$ cat src/rtl/lsu_issue_queue_if.sv
// Payload type and handshake bundle between dispatch/wakeup/ROB sources and the LSU issue queue.
package lsu_issue_queue_pkg;
    localparam int unsigned PREG_W = 6;
    localparam int unsigned ROB_W  = 5;
    localparam int unsigned IMM_W  = 12;

    typedef struct packed {
        logic              is_load;
        logic              is_store;
        logic              rd_used;
        logic [ROB_W-1:0]  rob_tag;
        logic [PREG_W-1:0] prd;
        logic [1:0]        ls_size;
        logic              unsigned_load;
        logic [IMM_W-1:0]  imm;
    } rs_entry_t;
endpackage

interface lsu_issue_queue_if #(
    parameter int unsigned DEPTH  = 8,
    parameter int unsigned NUM_WB = 2
) ();
    localparam int unsigned CNT_W  = $clog2(DEPTH) + 1;
    localparam int unsigned PREG_W = lsu_issue_queue_pkg::PREG_W;
    localparam int unsigned ROB_W  = lsu_issue_queue_pkg::ROB_W;

    logic                                flush_i;
    logic                                disp_valid_i;
    logic                                disp_ready_o;
    lsu_issue_queue_pkg::rs_entry_t      disp_entry_i;
    logic [PREG_W-1:0]                   disp_prs1_i;
    logic [PREG_W-1:0]                   disp_prs2_i;
    logic                                disp_rdy1_i;
    logic                                disp_rdy2_i;
    logic [NUM_WB-1:0]                   wb_valid_i;
    logic [NUM_WB-1:0]                   wb_rd_used_i;
    logic [NUM_WB-1:0][PREG_W-1:0]       wb_prd_i;
    logic [ROB_W-1:0]                    rob_head_tag_i;
    logic                                issue_valid_o;
    lsu_issue_queue_pkg::rs_entry_t      issue_entry_o;
    logic [PREG_W-1:0]                   issue_prs1_o;
    logic [PREG_W-1:0]                   issue_prs2_o;
    logic [CNT_W-1:0]                    count_o;

    modport master (
        output flush_i, disp_valid_i, disp_entry_i, disp_prs1_i, disp_prs2_i,
               disp_rdy1_i, disp_rdy2_i, wb_valid_i, wb_rd_used_i, wb_prd_i, rob_head_tag_i,
        input  disp_ready_o, issue_valid_o, issue_entry_o, issue_prs1_o, issue_prs2_o, count_o
    );

    modport slave (
        input  flush_i, disp_valid_i, disp_entry_i, disp_prs1_i, disp_prs2_i,
               disp_rdy1_i, disp_rdy2_i, wb_valid_i, wb_rd_used_i, wb_prd_i, rob_head_tag_i,
        output disp_ready_o, issue_valid_o, issue_entry_o, issue_prs1_o, issue_prs2_o, count_o
    );
endinterface

$ cat src/rtl/lsu_issue_queue.sv
// In-order load/store issue queue: FIFO of dispatched memory ops with operand wakeup,
// issuing the head to the LSU once operands (and, for stores, ROB-head status) allow.
module lsu_issue_queue
    import lsu_issue_queue_pkg::*;
#(
    parameter int unsigned DEPTH  = 8,
    parameter int unsigned NUM_WB = 2
) (
    input  logic             clk,
    input  logic             rst_n,
    lsu_issue_queue_if.slave q
);
    localparam int unsigned PTR_W = $clog2(DEPTH);
    localparam int unsigned CNT_W = PTR_W + 1;

    rs_entry_t         payload_q [DEPTH];
    logic [PREG_W-1:0] prs1_q    [DEPTH];
    logic [PREG_W-1:0] prs2_q    [DEPTH];
    logic [DEPTH-1:0]  valid_q, rdy1_q, rdy2_q;
    logic [DEPTH-1:0]  valid_d, rdy1_d, rdy2_d;
    logic [PTR_W-1:0]  head_q, tail_q;
    logic [CNT_W-1:0]  count_q;

    logic [DEPTH-1:0]  wake1, wake2;
    logic              disp_wake1, disp_wake2;
    rs_entry_t         head_entry;
    logic              head_ok;
    logic              issue_fire;
    logic              disp_fire;

    // Head eligibility: loads need only the base; stores also need data and ROB-head status.
    assign head_entry = payload_q[head_q];
    assign head_ok    = valid_q[head_q] && rdy1_q[head_q] &&
                        (head_entry.is_load ||
                         (rdy2_q[head_q] && (head_entry.rob_tag == q.rob_head_tag_i)));
    assign issue_fire = head_ok && !q.flush_i;

    assign q.issue_valid_o = issue_fire;
    assign q.issue_entry_o = issue_fire ? head_entry : '0;
    assign q.issue_prs1_o  = prs1_q[head_q];
    assign q.issue_prs2_o  = prs2_q[head_q];
    assign q.count_o       = count_q;
    // Only the registered count gates dispatch; a same-cycle pop does not open a slot.
    assign q.disp_ready_o  = (count_q < CNT_W'(DEPTH));
    assign disp_fire       = q.disp_valid_i && q.disp_ready_o && !q.flush_i;

    // Writeback tag match against live entries and the op being dispatched this cycle.
    always_comb begin
        wake1      = '0;
        wake2      = '0;
        disp_wake1 = 1'b0;
        disp_wake2 = 1'b0;
        for (int p = 0; p < int'(NUM_WB); p++) begin
            if (q.wb_valid_i[p] && q.wb_rd_used_i[p]) begin
                for (int i = 0; i < int'(DEPTH); i++) begin
                    if (valid_q[i] && (prs1_q[i] == q.wb_prd_i[p])) wake1[i] = 1'b1;
                    if (valid_q[i] && (prs2_q[i] == q.wb_prd_i[p])) wake2[i] = 1'b1;
                end
                if (q.disp_prs1_i == q.wb_prd_i[p]) disp_wake1 = 1'b1;
                if (q.disp_prs2_i == q.wb_prd_i[p]) disp_wake2 = 1'b1;
            end
        end
    end

    // Next valid/ready vectors: wakeups, then dispatch at tail, then pop at head.
    always_comb begin
        valid_d = valid_q;
        rdy1_d  = rdy1_q | wake1;
        rdy2_d  = rdy2_q | wake2;
        if (disp_fire) begin
            valid_d[tail_q] = 1'b1;
            rdy1_d[tail_q]  = q.disp_rdy1_i | disp_wake1;
            rdy2_d[tail_q]  = q.disp_rdy2_i | disp_wake2;
        end
        if (issue_fire) begin
            valid_d[head_q] = 1'b0;
            rdy1_d[head_q]  = 1'b0;
            rdy2_d[head_q]  = 1'b0;
        end
    end

    always_ff @(posedge clk or negedge rst_n) begin
        if (!rst_n) begin
            head_q  <= '0;
            tail_q  <= '0;
            count_q <= '0;
            valid_q <= '0;
            rdy1_q  <= '0;
            rdy2_q  <= '0;
            for (int i = 0; i < int'(DEPTH); i++) begin
                payload_q[i] <= '0;
                prs1_q[i]    <= '0;
                prs2_q[i]    <= '0;
            end
        end else if (q.flush_i) begin
            head_q  <= '0;
            tail_q  <= '0;
            count_q <= '0;
            valid_q <= '0;
            rdy1_q  <= '0;
            rdy2_q  <= '0;
        end else begin
            valid_q <= valid_d;
            rdy1_q  <= rdy1_d;
            rdy2_q  <= rdy2_d;
            if (disp_fire) begin
                payload_q[tail_q] <= q.disp_entry_i;
                prs1_q[tail_q]    <= q.disp_prs1_i;
                prs2_q[tail_q]    <= q.disp_prs2_i;
                tail_q            <= tail_q + PTR_W'(1);
            end
            if (issue_fire) head_q <= head_q + PTR_W'(1);
            case ({disp_fire, issue_fire})
                2'b10:   count_q <= count_q + CNT_W'(1);
                2'b01:   count_q <= count_q - CNT_W'(1);
                default: count_q <= count_q;
            endcase
        end
    end
endmodule

$ cat src/flat_wrapper.sv
// flat-port wrapper written by rule: the top's interface ports become plain ports
module lsu_issue_queue_flat import lsu_issue_queue_pkg::*;
#(
    parameter int unsigned DEPTH  = 8,
    parameter int unsigned NUM_WB = 2
)
  (clk, rst_n, q_flush_i, q_disp_valid_i, q_disp_entry_i, q_disp_prs1_i, q_disp_prs2_i, q_disp_rdy1_i, q_disp_rdy2_i, q_wb_valid_i, q_wb_rd_used_i, q_wb_prd_i, q_rob_head_tag_i, q_disp_ready_o, q_issue_valid_o, q_issue_entry_o, q_issue_prs1_o, q_issue_prs2_o, q_count_o);
  lsu_issue_queue_if #(.DEPTH(DEPTH), .NUM_WB(NUM_WB)) q_i ();
  input  logic clk;
  input  logic rst_n;
  input wire logic [$bits(q_i.flush_i)-1:0] q_flush_i;
  input wire logic [$bits(q_i.disp_valid_i)-1:0] q_disp_valid_i;
  input wire logic [$bits(q_i.disp_entry_i)-1:0] q_disp_entry_i;
  input wire logic [$bits(q_i.disp_prs1_i)-1:0] q_disp_prs1_i;
  input wire logic [$bits(q_i.disp_prs2_i)-1:0] q_disp_prs2_i;
  input wire logic [$bits(q_i.disp_rdy1_i)-1:0] q_disp_rdy1_i;
  input wire logic [$bits(q_i.disp_rdy2_i)-1:0] q_disp_rdy2_i;
  input wire logic [$bits(q_i.wb_valid_i)-1:0] q_wb_valid_i;
  input wire logic [$bits(q_i.wb_rd_used_i)-1:0] q_wb_rd_used_i;
  input wire logic [$bits(q_i.wb_prd_i)-1:0] q_wb_prd_i;
  input wire logic [$bits(q_i.rob_head_tag_i)-1:0] q_rob_head_tag_i;
  output wire logic [$bits(q_i.disp_ready_o)-1:0] q_disp_ready_o;
  output wire logic [$bits(q_i.issue_valid_o)-1:0] q_issue_valid_o;
  output wire logic [$bits(q_i.issue_entry_o)-1:0] q_issue_entry_o;
  output wire logic [$bits(q_i.issue_prs1_o)-1:0] q_issue_prs1_o;
  output wire logic [$bits(q_i.issue_prs2_o)-1:0] q_issue_prs2_o;
  output wire logic [$bits(q_i.count_o)-1:0] q_count_o;
  assign q_i.flush_i = q_flush_i;
  assign q_i.disp_valid_i = q_disp_valid_i;
  assign q_i.disp_entry_i = q_disp_entry_i;
  assign q_i.disp_prs1_i = q_disp_prs1_i;
  assign q_i.disp_prs2_i = q_disp_prs2_i;
  assign q_i.disp_rdy1_i = q_disp_rdy1_i;
  assign q_i.disp_rdy2_i = q_disp_rdy2_i;
  assign q_i.wb_valid_i = q_wb_valid_i;
  assign q_i.wb_rd_used_i = q_wb_rd_used_i;
  assign q_i.wb_prd_i = q_wb_prd_i;
  assign q_i.rob_head_tag_i = q_rob_head_tag_i;
  assign q_disp_ready_o = q_i.disp_ready_o;
  assign q_issue_valid_o = q_i.issue_valid_o;
  assign q_issue_entry_o = q_i.issue_entry_o;
  assign q_issue_prs1_o = q_i.issue_prs1_o;
  assign q_issue_prs2_o = q_i.issue_prs2_o;
  assign q_count_o = q_i.count_o;
  lsu_issue_queue #(.DEPTH(DEPTH), .NUM_WB(NUM_WB)) u_core (.clk(clk), .rst_n(rst_n), .q(q_i));
endmodule
$ cat config.mk
export PLATFORM = asap7
export DESIGN_NAME = lsu_issue_queue_flat
export DESIGN_NICKNAME = d
export VERILOG_FILES = /design/src/rtl/lsu_issue_queue_if.sv /design/src/rtl/lsu_issue_queue.sv /design/src/flat_wrapper.sv
export SDC_FILE = /design/constraint.sdc
export NUM_CORES = 1
export LEC_CHECK = 0
export ABC_CLOCK_PERIOD_IN_PS = 600
export BUFFER_PORTS_ARGS = -buffer_cell BUFx2_ASAP7_75t_R
export CAP_MARGIN = 20
export CELL_PAD_IN_SITES_DETAIL_PLACEMENT = 0
export CELL_PAD_IN_SITES_GLOBAL_PLACEMENT = 1
export CORE_UTILIZATION = 51
export CORNER = TC
export CTS_CLUSTER_DIAMETER = 5
export DETAILED_ROUTE_END_ITERATION = 7
export PLACE_DENSITY_LB_ADDON = 0.1
export SLEW_MARGIN = 40
export SYNTH_ARGS = -nofsm -noshare
export SYNTH_HDL_FRONTEND = slang
export SYNTH_SLANG_ARGS = --single-unit
$ cat constraint.sdc
# times in ps, capacitances in fF
create_clock -name clk -period 600 [get_ports clk]
set_input_delay 90 -clock clk [delete_from_list [all_inputs] [get_ports clk]]
set_output_delay 90 -clock clk [all_outputs]
set_load 5 [all_outputs]
==> results of run 1 <==
logic make-up (layout without fill, tap and decap cells):
family,count (synthesis),count (layout),share of synthesized area (%)
AO/OA/AOI/OAI,665,665,20.95
other,1,362,0.01379
XOR/XNOR,206,206,10.42
adder cells (fa/ha/maj),1,1,0.06436
AND/OR/NAND/NOR,686,686,19.36
flip-flops,362,362,43.27
buffers and inverters,298,383,5.925
synth_stat cells, types with 4 or more instances:
| library cell | count |
|---|---|
| AO21x1 | 446 |
| DFFASRHQNx1 | 362 |
| NOR2x1 | 290 |
| XNOR2x2 | 192 |
| BUFx2 | 178 |
| AND2x2 | 143 |
| INVx1 | 111 |
| OA211x2 | 111 |
| NAND2x1 | 97 |
| OR4x1 | 68 |
| OR3x1 | 46 |
| AOI21x1 | 25 |
| AND3x1 | 22 |
| OA21x2 | 17 |
| OA222x2 | 14 |
| OA22x2 | 13 |
| OAI21x1 | 13 |
| XOR2x2 | 13 |
| OR2x2 | 8 |
| AO22x1 | 7 |
| AND4x1 | 6 |
| AO221x1 | 6 |
| OAI22x1 | 5 |
| AOI211x1 | 4 |
area by class of cell:
type / count / area [um^2] / share of cell area, %
Tap cell: 184 / 5.365 / 1.470
Clock buffer: 67 / 18.72 / 5.128
Sequential cell: 362 / 137.2 / 37.59
Tie cell: 362 / 15.83 / 4.337
Inverter: 113 / 5.045 / 1.382
Timing Repair Buffer: 169 / 17.12 / 4.689
Multi-Input combinational cell: 1558 / 161.2 / 44.15
Clock inverter: 34 / 4.593 / 1.258
per-stage QoR:
stage                     TNS, ps  util (%)  power, mW  cell area, um^2
after floorplan                 0         -      1.525            333.0
after global placement          0     54.53      1.617            337.2
after detailed placement        0     54.67      1.624            338.1
after CTS                       0     58.53      2.708            361.9
after global routing       -82.67     59.04      2.784            365.1
final                           0     59.04      2.710            365.1
per-layer routing:
metal | global-route usage (%) | vias to the layer above
M1 | - | 7930
M2 | 32.27 | 12930
M3 | 25.11 | 1550
M4 | 3.271 | 152
M5 | 2.180 | 0
M6 | 0 | 0
M7 | 0 | -
where the power goes:
part | leakage (nW) | total [mW] | internal [mW] | switching, mW
combinational | 187 | 0.653 | 0.394 | 0.259
sequential | 65.4 | 0.971 | 0.819 | 0.152
clock | 33.7 | 1.09 | 0.688 | 0.398
layout by cell type, fill, tap and decap left out, types with 3 or more instances in the layout:
master         n
BUFx10         5
OR4x1         68
BUFx3         36
TIEHIx1      362
DFFASRHQNx1  362
OA21x2        17
BUFx16f       51
AO221x1        6
XNOR2x2      192
OR2x2          8
AO22x1         7
BUFx4f         8
NAND2x1       97
NOR2x1       289
OA22x2        13
XOR2x2        13
INVx5          8
OAI21x1       13
AND3x1        22
AND4x1         6
INVx6          5
AO21x1       446
AO222x2        3
OA211x2      111
OR3x1         46
AOI21x1       25
INVx4          4
AND2x2       143
AOI211x1       4
BUFx2        101
INVx1        110
OAI22x1        5
INVx3         13
BUFx8         10
OA222x2       14
BUFx24         5
BUFx6f        16
worst min-delay path by stage:
stage,depth (start not counted),to,startpoint
floorplan,1,u_core.valid_q[7],u_core.valid_q[7]
global placement,2,u_core.payload_q[123],u_core.payload_q[123]
detailed placement,2,u_core.payload_q[117],u_core.payload_q[117]
CTS,1,u_core.payload_q[208],rst_n
global route,2,u_core.payload_q[208],rst_n
finish,2,u_core.payload_q[208],rst_n
worst max-delay path: stages, from the launching register on:
cell and delay (ps):
DFFASRHQNx1 65, BUFx6f 30, BUFx12f 24, OR3x1 27, OA211x2 35, OR3x1 31
AO21x1 29, AOI211x1 23, AO31x2 37, BUFx6f 22, OA211x2 36, BUFx6f 20
sequential cells by signal, indices dropped and copies added (netlist names):
signal,cells
u_core.rdy2_q,8
u_core.payload_q,232
u_core.q.count_o,4
u_core.prs2_q,48
u_core.valid_q,8
u_core.prs1_q,48
u_core.tail_q,3
u_core.head_q,3
u_core.rdy1_q,8
what timing repair did:
item | in CTS | in global routing
setup buffers | 3 | 1
resized for setup | 7 | 37
cloned | 0 | 1
pin swaps | 1 | 2
setup endpoints to repair | 29 | 23
==> flow_summary.yaml, run 1 <==
timing:
  hold_slack_ps: 6.951
  report.final.slew_viol_count: 0
  grt_setup_unrepaired: "true"
  clock_skew_after_layout_ps: 11.47
  fmax_ghz: 1.683
  final.setup.worst_slack_ps: 5.834
  slew-limit-headroom_pct: 43.73
  share_of_the_clock_period_used_by_the_worst_path_after_layout_pct: 99.03
  timing.final.crit_period_ps: 594.2
  worst_margin_pin_slew_ps: 180.1
  report.final.setup_viol: 0
  timing.final.hold_violations: 0
worst_setup_path:
  crit_required_ps: 510
  worst-setup-path-type: "flop to primary output"
  worst_ep_arrival_time_ps: 504
  cp_max_fanout: 18
  regToRegStartpoint: "u_core.head_q[1]"
  worst_setup_path_start_kind: "flop"
  reg2reg_to: "u_core.q.count_o[2]"
  critPathCaptureType: "primary output"
  ff2ff_setup_slack_ps: 73
  start_point_of_the_critical_path: "u_core.head_q[1]"
  worst_r2r_path_depth: 15
  crit_end: "q_issue_entry_o[7]"
drt:
  routed_wire_length_per_instance_um: 2.771
  route.antenna.remaining_nets: 0
  initialDrtViolationCount: 530
  route.m3.wl_um: 3789
  maxUsedRoutingLayer: "M5"
  dr_total_vias: 22560
  m4_wirelength_um: 902
  detailed_routing_iterations_pass_1: 4
  drcViolationCount: 0
  vias_per_cell: 7.919
  wl_m2_um: 3023
  routed_wirelength_um: 7895
job:
  drv_cap: 0
synth:
  synth_area_leaders: "DFFASRHQNx1 (43%), AO21x1 (12%), XNOR2x2 (9.7%)"
  mappedNetlistArea_um2: 317.2
  syn_avg_cell_area_um2: 0.1429
  area_fraction_of_the_dominant_cell_type_after_synthesis_pct: 43.27
  netlist-cell-type-count: 38
  synth.yosys.warnings: 1
  synthesis.instances: 2219
  yosysTopAreaCell: "DFFASRHQNx1"
  ys_ff_latch: 362
  synth_flop_cell: "DFFASRHQNx1"
  ys_seq_area_share_pct: 43.27
  synth-async-reset-ratio_pct: 100.0
layout:
  area_delta_synth_final_pct: 15.10
  drive_above_1_share_pct: 29.72
  layout.cells.non_filler: 2849
  nNetsFinal: 2690
  antenna-diode-count: 0
  nFillCells: 3251
clock_tree:
  insertion_delay_ps: 105
  cts-buffers-inserted: 55
  worst_setup_hold_path_clk_slew_ps: 12
  cts_root_buffer: "BUFx8"
  cts_tree: "done"
  clock_tree.htree_level_count: 2
  clk_path_buf_depth: 3
  numClockSinks: 362
  cts_hold_repair.buffers: 0
floorplanning:
  floorplan.rows: 92
  dieHeight_um: 26.94
  die_area_um2: 725.7
  die_w_um: 26.94
  core_area_um2: 618.4
  io_pins: 115
  initial_core_util_pct: 51.29
place:
  buffer_ports.inserted: 114
  dp.cells: 2736
  dp.final_hpwl_um: 4948
  globalplace.congestion: 0.5750
  placement.setup.worst_slack_ps: 59.74
global_routing:
  overflow: 0
  grt_first_pass_wirelength_um: 11720
  grt_start_max_net_pins: 98
  grt_util_all_layers_pct: 12.78
  first_global_vias: 19700
power:
  pwr_dens_mw_per_mm2: 7424
  power.ir.vdd_worst_mv: 2.494
  power_leakage_nw: 286.4
status:
  status: "finished, final reports clean"
worst_hold_path:
  min-delay-path-class: "primary input to asynchronous set/reset pin"
Power figures use the tool's default switching activity.
==> run 2: changes to the inputs <==
--- a/config.mk
+++ b/config.mk
@@ -5,8 +5,9 @@
 export SDC_FILE = /design/constraint.sdc
 export NUM_CORES = 1
 export LEC_CHECK = 0
+export ABC_AREA = 1
 export ABC_CLOCK_PERIOD_IN_PS = 600
-export BUFFER_PORTS_ARGS = -buffer_cell BUFx2_ASAP7_75t_R
+export BUFFER_PORTS_ARGS = -buffer_cell BUFx3_ASAP7_75t_R
 export CAP_MARGIN = 20
 export CELL_PAD_IN_SITES_DETAIL_PLACEMENT = 0
 export CELL_PAD_IN_SITES_GLOBAL_PLACEMENT = 1
==> run 2 against run 1 <==
Routed wire length up 13%. Cell count up 9.6%. Utilization up 1.4 points. First-iteration DRC count up 20%. Die area up 3.7%. Global-route usage up 1.1 points. Clock power up 15%. Worst setup slack better by 2.4 ps. Critical path depth unchanged. Clock skew up 2.1 ps. Maximum frequency up 0.40%. Register-to-register slack better by 39 ps. Critical endpoint is now q_issue_entry_o[9]. Largest cell class unchanged.
==> flow_summary.yaml, run 2 <==
layout:
  reg_top3: "u_core.payload_q x232, u_core.prs1_q x48, u_core.prs2_q x48"
  antenna-diode-count: 0
  drive_above_1_share_pct: 21.25
  layout.cells.non_filler: 3122
  fin_area_um2: 385.3
  area_delta_synth_final_pct: 16.81
  final_core_utilization_pct: 60.46
  largest_reg_flops: 232
  top_register: "u_core.payload_q"
  most-common-layout-cells: "DFFASRHQNx1 (362), TIEHIx1 (362), AO21x1 (355)"
  nNetsFinal: 2905
timing:
  slew-limit-headroom_pct: 38.44
  finalSetupTns_ps: 0
  worst_margin_pin_slew_ps: 197.0
  report.final.setup_viol: 0
  timing.final.hold_violations: 0
  report.final.slew_viol_count: 0
  clock_skew_after_layout_ps: 13.55
  timing.final.crit_period_ps: 591.8
  share_of_the_clock_period_used_by_the_worst_path_after_layout_pct: 98.63
  fmax_ghz: 1.690
  grt_setup_unrepaired: "true"
clock_tree:
  worst_setup_hold_path_clk_slew_ps: 13
  cts_tree: "done"
  insertion_delay_ps: 109
  cts_root_buffer: "BUFx8"
  cts-buffers-inserted: 61
  clock_tree.htree_level_count: 2
  clk_path_buf_depth: 3
  numClockSinks: 362
synth:
  synth_most_common_cell: "DFFASRHQNx1"
  ys_seq_area_share_pct: 41.60
  netlist-cell-type-count: 42
  synth.yosys.warnings: 1
  syn_avg_cell_area_um2: 0.1362
  synth_area_leaders: "DFFASRHQNx1 (42%), AO21x1 (9.4%), NOR2x1 (6.4%)"
  ys_ff_latch: 362
  synth_flop_cell: "DFFASRHQNx1"
  mappedNetlistArea_um2: 329.9
  synthesis.instances: 2421
  area_fraction_of_the_dominant_cell_type_after_synthesis_pct: 41.60
  yosysTopAreaCell: "DFFASRHQNx1"
  synth-async-reset-ratio_pct: 100.0
  top_cells_by_count_synth: "DFFASRHQNx1 (362), AO21x1 (355), INVx1 (323)"
worst_hold_path:
  worst_hold_startpoint: "q_disp_entry_i[15]"
  min_delay_worst_endpoint: "u_core.payload_q[160]"
  min-delay-path-class: "primary input to flop"
  worst_hold_stages: 2
place:
  dpl-instance-area_um2: 353.2
  buffer_ports.inserted: 114
  dp.final_hpwl_um: 5658
  dp.cells: 2990
  globalplace.congestion: 0.6047
worst_setup_path:
  worst_r2r_path_depth: 15
  timing.critical_path.slowest_stage_cell: "DFFASRHQNx1"
  crit_path_max_incr_delay_ps: 65
  worst-setup-path-type: "flop to primary output"
  worst-path-buf-inv: 3
  regToRegStartpoint: "u_core.head_q[0]"
  ff2ff_setup_slack_ps: 113
  cp_max_fanout: 23
  crit_required_ps: 510
  timing.critical_path.max_delay_family: "simple AND/OR/NAND/NOR gates"
  worst_ep_arrival_time_ps: 502
  critPathCaptureType: "primary output"
  reg2reg_to: "u_core.q.count_o[2]"
  worst_setup_path_start_kind: "flop"
  timing.critical_path.cells: "BUFx6f, NOR2x2, OA21x2, NOR2x1, AOI21x1, NOR3x1, NAND2x1, OAI21x1, BUFx6f, OA21x2, BUFx3"
floorplanning:
  die_area_um2: 752.5
  io_pins: 115
  floorplan.rows: 93
  dieHeight_um: 27.43
  core_area_um2: 637.3
  initial_core_util_pct: 51.76
  die_w_um: 27.43
power:
  power_leakage_nw: 294.4
  swShare_pct: 33.56
  pwr_dens_mw_per_mm2: 7884
  internal-power_mw: 2.018
  seq_power_share_pct: 32.4
  pwr-share-comb_pct: 26.5
  clock_power_share_pct: 41.1
  power.ir.vdd_worst_mv: 4.342
  switching_power_mw: 1.020
global_routing:
  grt_first_pass_wirelength_um: 13140
  grt_start_max_net_pins: 126
  first_global_vias: 21950
  grt_util_all_layers_pct: 13.87
  overflow: 0
job:
  drv_cap: 0
drt:
  routed_wirelength_um: 8933
  vias_per_cell: 8.027
  route.antenna.remaining_nets: 0
  drcViolationCount: 0
  initialDrtViolationCount: 634
  detailed_routing_iterations_pass_1: 5
  routed_wire_length_per_instance_um: 2.861
  dr_total_vias: 25060
status:
  status: "finished, final reports clean"
## run 2: cell types whose count changed after synthesis, sizes merged, moves of 88 or more
| cell | previous run | this run |
|---|---|---|
| AND2 | 145 | 22 |
| OA211 | 111 | 21 |
| OA21 | 17 | 138 |
| INV | 113 | 328 |
| AO22 | 7 | 110 |
| XNOR2 | 193 | 15 |
| AND3 | 22 | 191 |
| XOR2 | 13 | 101 |
| AO21 | 446 | 357 |
## run 2: final cells by class
type | count | area, um^2
repair inverters | 1 | 0.07290
clock inverters | 43 | 7.159
flip-flops and latches | 362 | 137.2
clock buffers | 73 | 21.10
multi-input cells | 1539 | 163.4
tie cells | 362 | 15.83
inverters | 328 | 14.52
fillers | 3420 | 252.0
repair buffers | 181 | 19.17
well taps | 233 | 6.794
## run 2: logic make-up after synthesis
logic type,after synthesis,synth area share (%)
fa+ha+maj,1,0.06188
compound gates,837,27.48
other cells,1,0.01326
simple gates,585,16.30
flops,362,41.60
buf+inv,519,8.911
xor+xnor,116,5.640
## run 2: repair_timing
item,CTS,global route
cloned,1,0
endpoints found under the hold margin,28,18
gates resized for setup,10,11
pin swaps,0,3
setup buffers,4,3
endpoints found under the setup margin,29,23
hold buffers,2,1
## run 2: power by group through the flow
stage	sequential [mW]	clock [mW]	combinational, mW
after floorplan	0.966	0	0.680
after global placement	0.991	0	0.778
after detailed placement	0.993	0	0.786
after CTS	0.983	1.25	0.791
after global routing	0.995	1.28	0.839
final	0.985	1.25	0.805
## run 2: per-stage QoR
| stage | setup WS (ps) | total power, mW | hold WS [ps] |
|---|---|---|---|
| 2_1_floorplan | 160.1 | 1.646 | 58.93 |
| 3_3_place_gp | 72.63 | 1.769 | 61.67 |
| 3_5_place_dp | 70.84 | 1.779 | 63.75 |
| 4_1_cts | 2.554 | 3.027 | 0.5584 |
| 5_1_grt | -1.392 | 3.117 | 4.549 |
| 6_report | 8.208 | 3.038 | 10.10 |
## run 2: per-layer routing
metal	wire length (um)	vias up	GRT usage (%)
M7	0	-	0
M6	0	0	0
M5	233	0	2.601
M4	1128	215	3.050
M3	4318	1902	28.02
M2	3253	14260	34.29
M1	-	8685	-
## run 2: worst max-delay path by stage
stage | cells after the start | startpoint | endpoint | slack [ps]
after detailed placement | 12 | u_core.head_q[0] | q_issue_entry_o[8] | 71
final | 11 | u_core.head_q[0] | q_issue_entry_o[9] | 8
after CTS | 14 | u_core.head_q[0] | q_issue_entry_o[9] | 3
after global placement | 12 | u_core.head_q[0] | q_issue_entry_o[10] | 73
after global routing | 14 | u_core.head_q[0] | q_issue_entry_o[9] | -1
after floorplan | 14 | u_core.head_q[0] | q_issue_entry_o[21] | 160
